===== src/rtl/gf2n_sbox_pkg.sv =====
// +----------------------------------------------------------------------------+
// | Module : gf2n_sbox_pkg                                                     |
// | Brief  : Default field parameters and FSM state type for the S-box engine  |
// | Rev    : 1.0                                                               |
// +----------------------------------------------------------------------------+
`default_nettype none

package gf2n_sbox_pkg;

    localparam int         N_DEF        = 6;
    localparam logic [6:0] POLY_DEF     = 7'b1000011;
    localparam int         EXP_W_DEF    = 6;
    localparam logic [5:0] LIN_MASK_DEF = 6'b010100;

    typedef enum logic [1:0] {
        IDLE = 2'd0,
        RUN  = 2'd1,
        DONE = 2'd2
    } state_t;

endpackage

`default_nettype wire


===== src/rtl/gf2n_power_sbox_seq_if.sv =====
// +----------------------------------------------------------------------------+
// | Module : gf2n_power_sbox_seq_if                                            |
// | Brief  : Request/response handshake bundle for the power S-box engine      |
// | Rev    : 1.0                                                               |
// +----------------------------------------------------------------------------+
`default_nettype none

interface gf2n_power_sbox_seq_if
    import gf2n_sbox_pkg::*;
#(
    parameter int N     = N_DEF,
    parameter int EXP_W = EXP_W_DEF
) ();

    logic             in_valid;
    logic             in_ready;
    logic [N-1:0]     in_x;
    logic [EXP_W-1:0] in_exp;
    logic             out_valid;
    logic             out_ready;
    logic [N-1:0]     out_y;
    logic             busy;

    modport master (
        output in_valid, in_x, in_exp, out_ready,
        input  in_ready, out_valid, out_y, busy
    );

    modport slave (
        input  in_valid, in_x, in_exp, out_ready,
        output in_ready, out_valid, out_y, busy
    );

endinterface

`default_nettype wire


===== src/rtl/gf2n_mul.sv =====
// +----------------------------------------------------------------------------+
// | Module : gf2n_mul                                                          |
// | Brief  : Combinational GF(2^N) multiply, a*b reduced modulo POLY           |
// | Rev    : 1.0                                                               |
// +----------------------------------------------------------------------------+
`default_nettype none

module gf2n_mul
    import gf2n_sbox_pkg::*;
#(
    parameter int         N    = N_DEF,
    parameter logic [N:0] POLY = POLY_DEF
) (
    input  logic [N-1:0] a,
    input  logic [N-1:0] b,
    output logic [N-1:0] p
);

    // MSB-first shift-and-add: each shift is reduced immediately, so the
    // 2N-1 bit carry-less product never materialises.
    always_comb begin
        p = '0;
        for (int i = N - 1; i >= 0; i--) begin
            p = {p[N-2:0], 1'b0} ^ (p[N-1] ? POLY[N-1:0] : '0);
            if (b[i]) begin
                p = p ^ a;
            end
        end
    end

endmodule

`default_nettype wire


===== src/rtl/gf2n_power_sbox_seq.sv =====
// +----------------------------------------------------------------------------+
// | Module : gf2n_power_sbox_seq                                               |
// | Brief  : Constant-time y = x^E in GF(2^N) xor replicated parity(x & mask)  |
// | Rev    : 1.0                                                               |
// +----------------------------------------------------------------------------+
`default_nettype none

module gf2n_power_sbox_seq
    import gf2n_sbox_pkg::*;
#(
    parameter int         N        = N_DEF,
    parameter logic [N:0] POLY     = POLY_DEF,
    parameter int         EXP_W    = EXP_W_DEF,
    parameter logic [N-1:0] LIN_MASK = LIN_MASK_DEF
) (
    input  logic                  clk,
    input  logic                  rst_n,
    gf2n_power_sbox_seq_if.slave  bus
);

    localparam int           CNT_W = (EXP_W > 1) ? $clog2(EXP_W) : 1;
    localparam logic [N-1:0] ONE   = {{(N-1){1'b0}}, 1'b1};

    state_t           state_q, state_d;
    logic [N-1:0]     x_q, x_d;
    logic [EXP_W-1:0] e_q, e_d;
    logic             t_q, t_d;
    logic [N-1:0]     acc_q, acc_d;
    logic [CNT_W-1:0] cnt_q, cnt_d;
    logic [N-1:0]     out_y_q, out_y_d;
    logic             out_valid_q, out_valid_d;
    logic             in_ready_q, in_ready_d;
    logic             busy_q, busy_d;

    logic [N-1:0]     sq;
    logic [N-1:0]     mul_op;
    logic [N-1:0]     step;

    // Square and conditional multiply chained in one cycle; multiplying by 1
    // on a zero bit keeps the datapath activity independent of E.
    assign mul_op = e_q[cnt_q] ? x_q : ONE;

    gf2n_mul #(.N(N), .POLY(POLY)) u_sq  (.a(acc_q), .b(acc_q),  .p(sq));
    gf2n_mul #(.N(N), .POLY(POLY)) u_mul (.a(sq),    .b(mul_op), .p(step));

    always_comb begin
        state_d     = state_q;
        x_d         = x_q;
        e_d         = e_q;
        t_d         = t_q;
        acc_d       = acc_q;
        cnt_d       = cnt_q;
        out_y_d     = out_y_q;
        out_valid_d = out_valid_q;
        in_ready_d  = in_ready_q;
        busy_d      = busy_q;
        case (state_q)
            IDLE: begin
                if (bus.in_valid) begin
                    x_d        = bus.in_x;
                    e_d        = bus.in_exp;
                    t_d        = ^(bus.in_x & LIN_MASK);
                    acc_d      = ONE;
                    cnt_d      = CNT_W'(EXP_W - 1);
                    state_d    = RUN;
                    in_ready_d = 1'b0;
                    busy_d     = 1'b1;
                end
            end
            RUN: begin
                acc_d = step;
                cnt_d = cnt_q - 1'b1;
                if (cnt_q == '0) begin
                    out_y_d     = step ^ {N{t_q}};
                    out_valid_d = 1'b1;
                    state_d     = DONE;
                end
            end
            DONE: begin
                if (bus.out_ready) begin
                    out_valid_d = 1'b0;
                    in_ready_d  = 1'b1;
                    busy_d      = 1'b0;
                    state_d     = IDLE;
                end
            end
            default: begin
                out_valid_d = 1'b0;
                in_ready_d  = 1'b1;
                busy_d      = 1'b0;
                state_d     = IDLE;
            end
        endcase
    end

    always_ff @(posedge clk or negedge rst_n) begin
        if (!rst_n) begin
            state_q     <= IDLE;
            x_q         <= '0;
            e_q         <= '0;
            t_q         <= 1'b0;
            acc_q       <= '0;
            cnt_q       <= '0;
            out_y_q     <= '0;
            out_valid_q <= 1'b0;
            in_ready_q  <= 1'b1;
            busy_q      <= 1'b0;
        end else begin
            state_q     <= state_d;
            x_q         <= x_d;
            e_q         <= e_d;
            t_q         <= t_d;
            acc_q       <= acc_d;
            cnt_q       <= cnt_d;
            out_y_q     <= out_y_d;
            out_valid_q <= out_valid_d;
            in_ready_q  <= in_ready_d;
            busy_q      <= busy_d;
        end
    end

    assign bus.in_ready  = in_ready_q;
    assign bus.out_valid = out_valid_q;
    assign bus.out_y     = out_y_q;
    assign bus.busy      = busy_q;

endmodule

`default_nettype wire


===== src/flat_wrapper.sv =====
// flat-port wrapper written by rule: the top's interface ports become plain ports
module gf2n_power_sbox_seq_flat import gf2n_sbox_pkg::*;
#(
    parameter int         N        = N_DEF,
    parameter logic [N:0] POLY     = POLY_DEF,
    parameter int         EXP_W    = EXP_W_DEF,
    parameter logic [N-1:0] LIN_MASK = LIN_MASK_DEF
)
  (clk, rst_n, bus_in_valid, bus_in_x, bus_in_exp, bus_out_ready, bus_in_ready, bus_out_valid, bus_out_y, bus_busy);
  gf2n_power_sbox_seq_if #(.N(N), .EXP_W(EXP_W)) bus_i ();
  input  logic clk;
  input  logic rst_n;
  input wire logic [$bits(bus_i.in_valid)-1:0] bus_in_valid;
  input wire logic [$bits(bus_i.in_x)-1:0] bus_in_x;
  input wire logic [$bits(bus_i.in_exp)-1:0] bus_in_exp;
  input wire logic [$bits(bus_i.out_ready)-1:0] bus_out_ready;
  output wire logic [$bits(bus_i.in_ready)-1:0] bus_in_ready;
  output wire logic [$bits(bus_i.out_valid)-1:0] bus_out_valid;
  output wire logic [$bits(bus_i.out_y)-1:0] bus_out_y;
  output wire logic [$bits(bus_i.busy)-1:0] bus_busy;
  assign bus_i.in_valid = bus_in_valid;
  assign bus_i.in_x = bus_in_x;
  assign bus_i.in_exp = bus_in_exp;
  assign bus_i.out_ready = bus_out_ready;
  assign bus_in_ready = bus_i.in_ready;
  assign bus_out_valid = bus_i.out_valid;
  assign bus_out_y = bus_i.out_y;
  assign bus_busy = bus_i.busy;
  gf2n_power_sbox_seq #(.N(N), .POLY(POLY), .EXP_W(EXP_W), .LIN_MASK(LIN_MASK)) u_core (.clk(clk), .rst_n(rst_n), .bus(bus_i));
endmodule

===== config.mk =====
export PLATFORM = asap7
export DESIGN_NAME = gf2n_power_sbox_seq_flat
export DESIGN_NICKNAME = d
export VERILOG_FILES = /design/src/rtl/gf2n_sbox_pkg.sv /design/src/rtl/gf2n_power_sbox_seq_if.sv /design/src/rtl/gf2n_mul.sv /design/src/rtl/gf2n_power_sbox_seq.sv /design/src/flat_wrapper.sv
export SDC_FILE = /design/constraint.sdc
export NUM_CORES = 1
export LEC_CHECK = 0
export BUFFER_PORTS_ARGS = -buffer_cell BUFx4_ASAP7_75t_R
export CAP_MARGIN = 15
export CORE_AREA = 2.5 2.5 15 11.5
export CORNER = TC
export CTS_BUF_LIST = BUFx16f_ASAP7_75t_R
export DETAILED_ROUTE_END_ITERATION = 6
export DIE_AREA = 0 0 17.5 14
export PLACE_DENSITY_LB_ADDON = 0.1
export RECOVER_POWER = 100
export SYNTH_ARGS = -nofsm -noshare
export SYNTH_HDL_FRONTEND = slang
export SYNTH_SLANG_ARGS = --single-unit

===== constraint.sdc =====
# times in ps, capacitances in fF
create_clock -name clk -period 440 [get_ports clk]
set_clock_uncertainty 15 [all_clocks]
set_input_delay 44 -clock clk [delete_from_list [all_inputs] [get_ports clk]]
set_output_delay 44 -clock clk [all_outputs]
set_load 5 [all_outputs]

==> impl_metrics.tcl, run 1 <==
set metrics [dict create \
    utilization_pct 41.11 \
    grt_overflow 0 \
    dp_hpwl_um 602.7 \
    synth_seq_cells 33 \
    drive_gt1_share_pct 30.15 \
    synth_warnings 1 \
    cts_resized 0 \
    leakage_nw 31.70 \
    cp_data_arrival_time_ps 404 \
    coreArea_um2 107.3 \
    gp_congestion 0.5577 \
    rsz0062_at_grt "false" \
    cts_hold_buffers 0 \
    cpLargestDelayFamily "XOR/XNOR gates" \
    layout.nets 352 \
    path_cells "INVx1, AND2x2, AOI221x1, OR3x1, XOR2x2, XNOR2x1, XNOR2x2, OAI22x1" \
    grt_pass1_vias 2250 \
    status "finished clean" \
    wire_per_inst_um 1.910 \
    critPathKind "flop to flop" \
    synth.most_common_cell "AO21x1" \
    cts_max_level 2 \
    drc 0 \
    num_rows 32 \
    grt.total_usage_pct 3.894 \
    vias 2521 \
    ioPinCount 25 \
    start_kind "flop" \
    seq_area_um2 12.51 \
    first_pass_iters 4 \
    die_height_um 14 \
    io_buffers 24 \
    multi_input_area_um2 22.18 \
    powerDensity_nw_per_um2 20090 \
    slew-limit-headroom_pct 52.36 \
    drtIter0Drc 62 \
    max_stage_delay_ps 76 \
    die-area_um2 245.0 \
    finalMaxSlewViolations 0 \
    fin_area_um2 44.12 \
    start_util_pct 34.99 \
    grt_pass1_wl_um 1234 \
    synth_area_um2 37.54 \
    fillCellCount 566 \
    fin_ws_ps 36.58 \
    synthFlopType "DFFASRHQNx1" \
    num_antenna_cells 0 \
    min_path_type "primary input to async pin" \
    cts-root-buf "BUFx16f" \
    drv_cap 0 \
    grt_max_degree 34 \
    fmax_mhz 2479 \
    cp_max_fo 10 \
    wl_um 762 \
    cts_tree "built" \
    die_x_um 17.50 \
    ir_drop_mv 3.427 \
    clk_pin_slew_ps 10 \
    synth_top_cells_by_count "AO21x1 (36), DFFASRHQNx1 (33), NOR2x1 (26)" \
    ant_nets 0 \
    cts.path.max_buffers 2 \
    pre_cts_slack_ps 40.16 \
    synth_cell_types 35 \
    yosysSeqAreaShare_pct 33.32 \
    yosysTopAreaCell "DFFASRHQNx1" \
    numCtsBuffers 5 \
    syn_avg_cell_area_um2 0.1336 \
    synthTopCellsByArea "DFFASRHQNx1 (33%), AO21x1 (8.4%), NOR2x1 (6.1%)" \
    fin_crit_sh_pct 91.69 \
    cp_num_buf_inv 1 \
    period_needed_ps 403.4 \
    insertion_delay_ps 40 \
    cts_setup_buffers 0 \
    dpl_cell_area_um2 42.56 \
    hold_ws_ps 14.32 \
    worstPathRequired_ps 441 \
    avgViaCountPerCell 6.318 \
    synth_top_area_share_pct 33.32 \
    final_hold_viol_count 0 \
    cp_slowest_cell "DFFASRHQNx1" \
    critPathCaptureType "flop" \
    areaGrowthSynthToFinish_pct 17.51 \
    worstMarginPinSlew_ps 152.5 \
    synthCells 281 \
    setup_tns_ps 0 \
    setup_viol_count_final 0 \
    async_flop_share_pct 100.0 \
    cts.sinks 33 \
]
## power by group
part | switching (W) | internal [W]
logic | 0.000285 | 0.000286
registers | 0.0000532 | 0.000148
clock network | 0.0000362 | 0.0000788
## metrics by stage
stage / instances / power, W
after floorplan: 313 / 0.0007105
after global placement: 393 / 0.0007792
after detailed placement: 393 / 0.0007797
after CTS: 399 / 0.0008962
after global routing: 399 / 0.0009279
final: 399 / 0.0008865
## area by class of cell
cell class / count / area share (%)
timing repair buffer: 35 / 7.634
tap: 64 / 4.230
tie: 33 / 3.272
inverter: 25 / 2.479
sequential: 33 / 28.35
clock inverter: 1 / 0.1322
multi-input combinational: 203 / 50.26
clock buffer: 5 / 3.635
## placed cells by master, fill, tap and decap left out, drive strengths merged
master,n
AND2,12
AND3,10
AND4,1
AND5,1
AO21,38
AO221,2
AO31,1
AOI21,3
AOI221,2
BUF,40
DFFASRHQN,33
INV,26
NAND2,11
NAND3,1
NOR2,26
OA21,16
OA211,2
OA22,1
OAI21,12
OAI22,4
OR2,5
OR3,18
OR4,4
TIEHI,33
XNOR2,23
XOR2,10
## state kept, by name (all words and copies together) (netlist names)
name / cells
u_core.acc_q: 6
u_core.bus.busy: 1
u_core.bus.in_ready: 1
u_core.bus.out_valid: 1
u_core.bus.out_y: 6
u_core.cnt_q: 3
u_core.e_q: 6
u_core.state_q: 2
u_core.t_q: 1
u_core.x_q: 6
## routing by layer
| metal | wire length, um | share of wire, % | vias up | global-route usage (%) |
|---|---|---|---|---|
| M7 | 0 | 0 | - | 0 |
| M5 | 8 | 1.0 | 0 | 0.6618 |
| M3 | 309 | 41 | 85 | 6.199 |
| M1 | - | - | 991 | - |
| M4 | 63 | 8.3 | 11 | 2.019 |
| M2 | 381 | 50 | 1434 | 10.24 |
| M6 | 0 | 0 | 0 | 0 |
## cells by family (layout without fill, tap and decap cells)
| logic type | count (synthesis) | in the layout | synth area share (%) |
|---|---|---|---|
| compound gates | 81 | 81 | 23.03 |
| xor+xnor | 33 | 33 | 14.64 |
| buf+inv | 44 | 66 | 7.340 |
| flops | 33 | 33 | 33.32 |
| other cells | 1 | 33 | 0.1165 |
| simple gates | 89 | 89 | 21.55 |
## final timing paths
kind | cells past startpoint | slack, ps | to | startpoint
max | 8 | 37 | u_core.acc_q[1]$_DFFE_PN0P_ | u_core.cnt_q[0]$_DFFE_PN0P_
min | 1 | 14 | u_core.bus.out_valid$_DFFE_PN0P_ | rst_n
max reg2reg | 8 | 37 | u_core.acc_q[1]$_DFFE_PN0P_ | u_core.cnt_q[0]$_DFFE_PN0P_
min reg2reg | 1 | 42 | u_core.bus.in_ready$_DFFE_PN1P_ | u_core.bus.in_ready$_DFFE_PN1P_
max in group asynchronous | 1 | 326 | u_core.bus.in_ready$_DFFE_PN1P_ | rst_n
min in group clk | 2 | 18 | u_core.e_q[1]$_DFFE_PN0P_ | bus_in_exp[1]
## worst register-to-register path: stages, from the launching register on
cell and delay, ps:
DFFASRHQNx1 76, INVx1 32, AND2x2 27, AOI221x1 54
OR3x1 51, XOR2x2 41, XNOR2x1 29, XNOR2x2 41
OAI22x1 14
(Power assumes the default switching activity.)
==> run 2, diff against run 1 <==
--- a/config.mk
+++ b/config.mk
@@ -5,13 +5,14 @@
 export SDC_FILE = /design/constraint.sdc
 export NUM_CORES = 1
 export LEC_CHECK = 0
+export ABC_AREA = 1
 export BUFFER_PORTS_ARGS = -buffer_cell BUFx4_ASAP7_75t_R
 export CAP_MARGIN = 15
-export CORE_AREA = 2.5 2.5 15 11.5
+export CORE_AREA = 2.5 2.5 15.4 11.8
 export CORNER = TC
 export CTS_BUF_LIST = BUFx16f_ASAP7_75t_R
 export DETAILED_ROUTE_END_ITERATION = 6
-export DIE_AREA = 0 0 17.5 14
+export DIE_AREA = 0 0 17.9 14.3
 export PLACE_DENSITY_LB_ADDON = 0.1
 export RECOVER_POWER = 100
 export SYNTH_ARGS = -nofsm -noshare
==> impl_metrics.tcl, run 2 <==
set metrics [dict create \
    layout_commonest_cell "NOR2x1" \
    start_kind "flop" \
    synthTopCellsByArea "DFFASRHQNx1 (31%), NOR2x1 (12%), XOR2x2 (9.6%)" \
    rsz0062_at_grt "false" \
    cts_tree "built" \
    cts_max_level 2 \
    period_needed_ps 422.2 \
    coreArea_um2 114.5 \
    synth_top_area_share_pct 31.34 \
    worstMarginPinSlew_ps 155.8 \
    drv_cap 0 \
    synthCells 306 \
    clk_pin_slew_ps 10 \
    cp_max_fo 10 \
    status "finished clean" \
    synth_warnings 1 \
    fillCellCount 600 \
    worstPathRequired_ps 446 \
    ioPinCount 25 \
    critPathKind "flop to flop" \
    yosysTopAreaCell "DFFASRHQNx1" \
    die_x_um 17.90 \
    areaGrowthSynthToFinish_pct 20.23 \
    pre_cts_slack_ps 4.385 \
    die_height_um 14.30 \
    grt_pass1_wl_um 1264 \
    cts.path.max_buffers 2 \
    final_hold_viol_count 0 \
    synth.most_common_cell "NOR2x1" \
    synth_seq_cells 33 \
    die-area_um2 256.0 \
    synth_cell_types 32 \
    cp_data_arrival_time_ps 429 \
    finalMaxSlewViolations 0 \
    synthFlopType "DFFASRHQNx1" \
    synth_top_cells_by_count "NOR2x1 (55), NAND2x1 (40), INVx1 (37)" \
    grt_max_degree 34 \
    fmax_mhz 2368 \
    async_flop_share_pct 100.0 \
    fin_ws_ps 17.75 \
    cts_hold_buffers 0 \
    grt_pass1_vias 2431 \
    io_buffers 24 \
    num_antenna_cells 0 \
    min_path_type "primary input to async pin" \
    drive_gt1_share_pct 24.73 \
    setup_viol_count_final 0 \
    grt.total_usage_pct 3.826 \
    insertion_delay_ps 41 \
    setup_tns_ps 0 \
    fin_crit_sh_pct 95.97 \
    start_util_pct 34.86 \
    slew-limit-headroom_pct 51.32 \
    yosysSeqAreaShare_pct 31.34 \
    avgViaCountPerCell 5.742 \
    ant_nets 0 \
    grt_overflow 0 \
    wl_um 768 \
    synth_area_um2 39.92 \
    cts.sinks 33 \
    layout.nets 391 \
    critPathCaptureType "flop" \
    cts-root-buf "BUFx16f" \
    wire_per_inst_um 1.738 \
    drc 0 \
    final_cell_mix "NOR2x1 (55), NAND2x1 (40), INVx1 (39), DFFASRHQNx1 (33), TIEHIx1 (33)" \
    drtIter0Drc 42 \
    vias 2538 \
    numCtsBuffers 5 \
    gp_congestion 0.5343 \
    first_pass_iters 2 \
    num_rows 33 \
    dp_hpwl_um 624.6 \
    syn_avg_cell_area_um2 0.1305 \
]
==> run 2: cell families after synthesis <==
family	after synthesis	share of synthesized area, %
other cells	1	0.1096
xor+xnor	39	16.03
buf+inv	51	7.341
flops	33	31.34
simple gates	111	25.49
compound gates	71	19.69
==> run 2: layout make-up <==
class	count	area, um2	share of cell area (%)
inverter	40	1.866	3.888
multi-input combinational	221	24.44	50.91
clock buffer	5	1.604	3.341
sequential	33	12.51	26.06
clock inverter	3	0.1604	0.3341
timing repair buffer	41	4.053	8.445
tie	33	1.443	3.007
tap	66	1.925	4.010
==> run 2: final timing paths <==
| check | startpoint | end | slack (ps) | cells past startpoint |
|---|---|---|---|---|
| hold reg to reg | u_core.acc_q[2]$_DFFE_PN0P_ | u_core.acc_q[2]$_DFFE_PN0P_ | 48 | 1 |
| setup reg to reg | u_core.cnt_q[0]$_DFFE_PN0P_ | u_core.bus.out_y[5]$_DFFE_PN0P_ | 18 | 13 |
| min in group clk | bus_in_exp[2] | u_core.e_q[2]$_DFFE_PN0P_ | 17 | 2 |
| max in group asynchronous | rst_n | u_core.bus.in_ready$_DFFE_PN1P_ | 328 | 1 |
| setup / recovery | u_core.cnt_q[0]$_DFFE_PN0P_ | u_core.bus.out_y[5]$_DFFE_PN0P_ | 18 | 13 |
| hold / removal | rst_n | u_core.bus.out_y[5]$_DFFE_PN0P_ | 14 | 1 |
==> run 2: critical path, stage by stage (launching register included) <==
cell and delay [ps]:
DFFASRHQNx1 58, BUFx6f 30, INVx8 11, NAND2x1 13, NAND2x1 18, AOI21x1 25
OAI21x1 41, BUFx2 31, NOR2x1 11, XOR2x2 38, XOR2x1 21, XOR2x2 32
XOR2x2 36, AO21x1 18
==> run 2: layer usage <==
layer / routed length [um] / vias up / global-route usage, %
M5: 17 / 0 / 1.011
M6: 0 / 0 / 0
M7: 0 / - / 0
M4: 59 / 14 / 1.871
M1: - / 1041 / -
M3: 318 / 84 / 6.201
M2: 372 / 1399 / 9.726
==> run 2: stage by stage <==
step / util [%] / hold WS (ps) / cell area [um2] / cells
finish: 41.91 / 14.43 / 48.00 / 442
global route: 41.91 / 16.45 / 48.00 / 442
CTS: 41.34 / 4.262 / 47.34 / 435
detailed placement: 39.80 / 47.28 / 45.58 / 427
global placement: 39.80 / 47.27 / 45.58 / 427
floorplan: - / 2.332 / 41.32 / 338
==> run 2: repair_timing <==
item	CTS	global route
gates resized for setup	0	0
setup buffers	0	7
endpoints found under the setup margin	0	8
Power of run 2 is not shown: default switching activity piles up to over one toggle a cycle in this logic, so the estimate is an artifact.
==> run 3, diff against run 2 <==
--- a/config.mk
+++ b/config.mk
@@ -6,13 +6,13 @@
 export NUM_CORES = 1
 export LEC_CHECK = 0
 export ABC_AREA = 1
-export BUFFER_PORTS_ARGS = -buffer_cell BUFx4_ASAP7_75t_R
 export CAP_MARGIN = 15
 export CORE_AREA = 2.5 2.5 15.4 11.8
 export CORNER = TC
 export CTS_BUF_LIST = BUFx16f_ASAP7_75t_R
 export DETAILED_ROUTE_END_ITERATION = 6
 export DIE_AREA = 0 0 17.9 14.3
+export DONT_BUFFER_PORTS = 1
 export PLACE_DENSITY_LB_ADDON = 0.1
 export RECOVER_POWER = 100
 export SYNTH_ARGS = -nofsm -noshare
==> impl_metrics.tcl, run 3 (synthesis gave the netlist of run 2 again) <==
set metrics [dict create \
    insertion_delay_ps 42 \
    drive_gt1_share_pct 21.39 \
    start_util_pct 34.86 \
    dp_hpwl_um 629.5 \
    setup_viol_count_final 0 \
    grt.total_usage_pct 3.755 \
    cts-root-buf "BUFx16f" \
    critPathCaptureType "flop" \
    areaGrowthSynthToFinish_pct 15.34 \
    die_height_um 14.30 \
    die_x_um 17.90 \
    fin_ws_ps 15.94 \
    ioPinCount 25 \
    cts_tree "built" \
    coreArea_um2 114.5 \
    final_hold_viol_count 0 \
    cp_max_fo 10 \
    slew-limit-headroom_pct 51.92 \
    layout_commonest_cell "NOR2x1" \
    period_needed_ps 424.1 \
    num_rows 33 \
    hold_ws_ps 9.081 \
    drv_cap 0 \
    gp_congestion 0.5417 \
    path_cells "BUFx6f, INVx8, NAND2x1, NAND2x1, AOI21x1, OAI21x1, BUFx2, NOR2x1, XOR2x2, XOR2x1, XOR2x2, XOR2x2, AO21x1" \
    avgViaCountPerCell 5.864 \
    wire_per_inst_um 1.840 \
    cts_max_level 2 \
    drtIter0Drc 31 \
    final_cell_mix "NOR2x1 (55), NAND2x1 (40), INVx1 (39), DFFASRHQNx1 (33), TIEHIx1 (33)" \
    die-area_um2 256.0 \
    num_antenna_cells 0 \
    grt_pass1_vias 2301 \
    fin_cells 426 \
    cts_resized 0 \
    wl_um 784 \
    first_pass_iters 3 \
    worst_path_most_repeated_cell "XOR2x2" \
    vias 2498 \
    min_path_type "primary input to flop" \
    grt_max_degree 34 \
    worstPathRequired_ps 446 \
    fillCellCount 593 \
    dp.cells 402 \
    fmax_mhz 2358 \
    status "finished clean" \
    grt_pass1_wl_um 1222 \
    cpLargestDelayFamily "XOR/XNOR gates" \
    cts.sinks 33 \
    finalMaxSlewViolations 0 \
    clk_pin_slew_ps 10 \
    io_buffers 0 \
    drc 0 \
    grt_overflow 0 \
    cp_data_arrival_time_ps 430 \
    pre_cts_slack_ps 7.164 \
    cp_slowest_cell "DFFASRHQNx1" \
    ant_nets 0 \
    cts.path.max_buffers 2 \
    max_stage_delay_ps 58 \
    worstMarginPinSlew_ps 153.8 \
    layout.nets 376 \
    reg2reg_slack_ps 16 \
    numCtsBuffers 5 \
    start_kind "flop" \
    critPathKind "flop to flop" \
    cp_num_buf_inv 3 \
    fin_crit_sh_pct 96.38 \
]
run 3: cell types whose count changed in the layout (fill, tap and decap cells not counted):
cell	delta
BUFx6f	-1
BUFx3	-4
BUFx4	-23
BUFx2	+13
INVx2	-1
run 3: area by class of cell:
cell class	instances	area [um2]	share of cell area (%)
Multi-Input combinational cell	221	24.44	53.07
Sequential cell	33	12.51	27.17
Timing Repair Buffer	26	2.158	4.687
Tap cell	66	1.925	4.180
Inverter	40	1.866	4.053
Clock buffer	5	1.604	3.483
Tie cell	33	1.443	3.135
Clock inverter	2	0.1021	0.2217
run 3: what timing repair did:
item / CTS / global route
setup buffers: 0 / 3
hold buffers: 14 / 0
hold endpoints to repair: 46 / 0
setup endpoints to repair: 0 / 9
run 3: final timing paths:
| check | startpoint | to | cells past startpoint |
|---|---|---|---|
| worst min-delay path | bus_in_exp[2] | u_core.e_q[2]$_DFFE_PN0P_ | 2 |
| min in group asynchronous | rst_n | u_core.bus.out_y[5]$_DFFE_PN0P_ | 1 |
| worst max register to register | u_core.cnt_q[0]$_DFFE_PN0P_ | u_core.bus.out_y[5]$_DFFE_PN0P_ | 13 |
| worst max-delay path | u_core.cnt_q[0]$_DFFE_PN0P_ | u_core.bus.out_y[5]$_DFFE_PN0P_ | 13 |
| worst min register to register | u_core.acc_q[0]$_DFFE_PN0P_ | u_core.acc_q[0]$_DFFE_PN0P_ | 1 |
| max in group asynchronous | rst_n | u_core.bus.in_ready$_DFFE_PN1P_ | 1 |
run 3: metal layers:
metal | up-vias | wire length (um) | GRT usage [%]
M7 | - | 0 | 0
M6 | 0 | 0 | 0
M5 | 0 | 16 | 0.8866
M4 | 11 | 57 | 1.795
M3 | 71 | 311 | 5.947
M2 | 1406 | 399 | 9.829
M1 | 1010 | - | -
run 3: per-stage QoR:
stage                     TNS, ps  area [um2]  util (%)
final                           0       46.04     40.21
after global placement          0       43.04     37.59
after floorplan                 0       41.32         -
after detailed placement        0       43.04     37.59
after global routing      -0.1629       46.04     40.21
after CTS                       0       45.77     39.97
Power of run 3 is left out for the same reason.
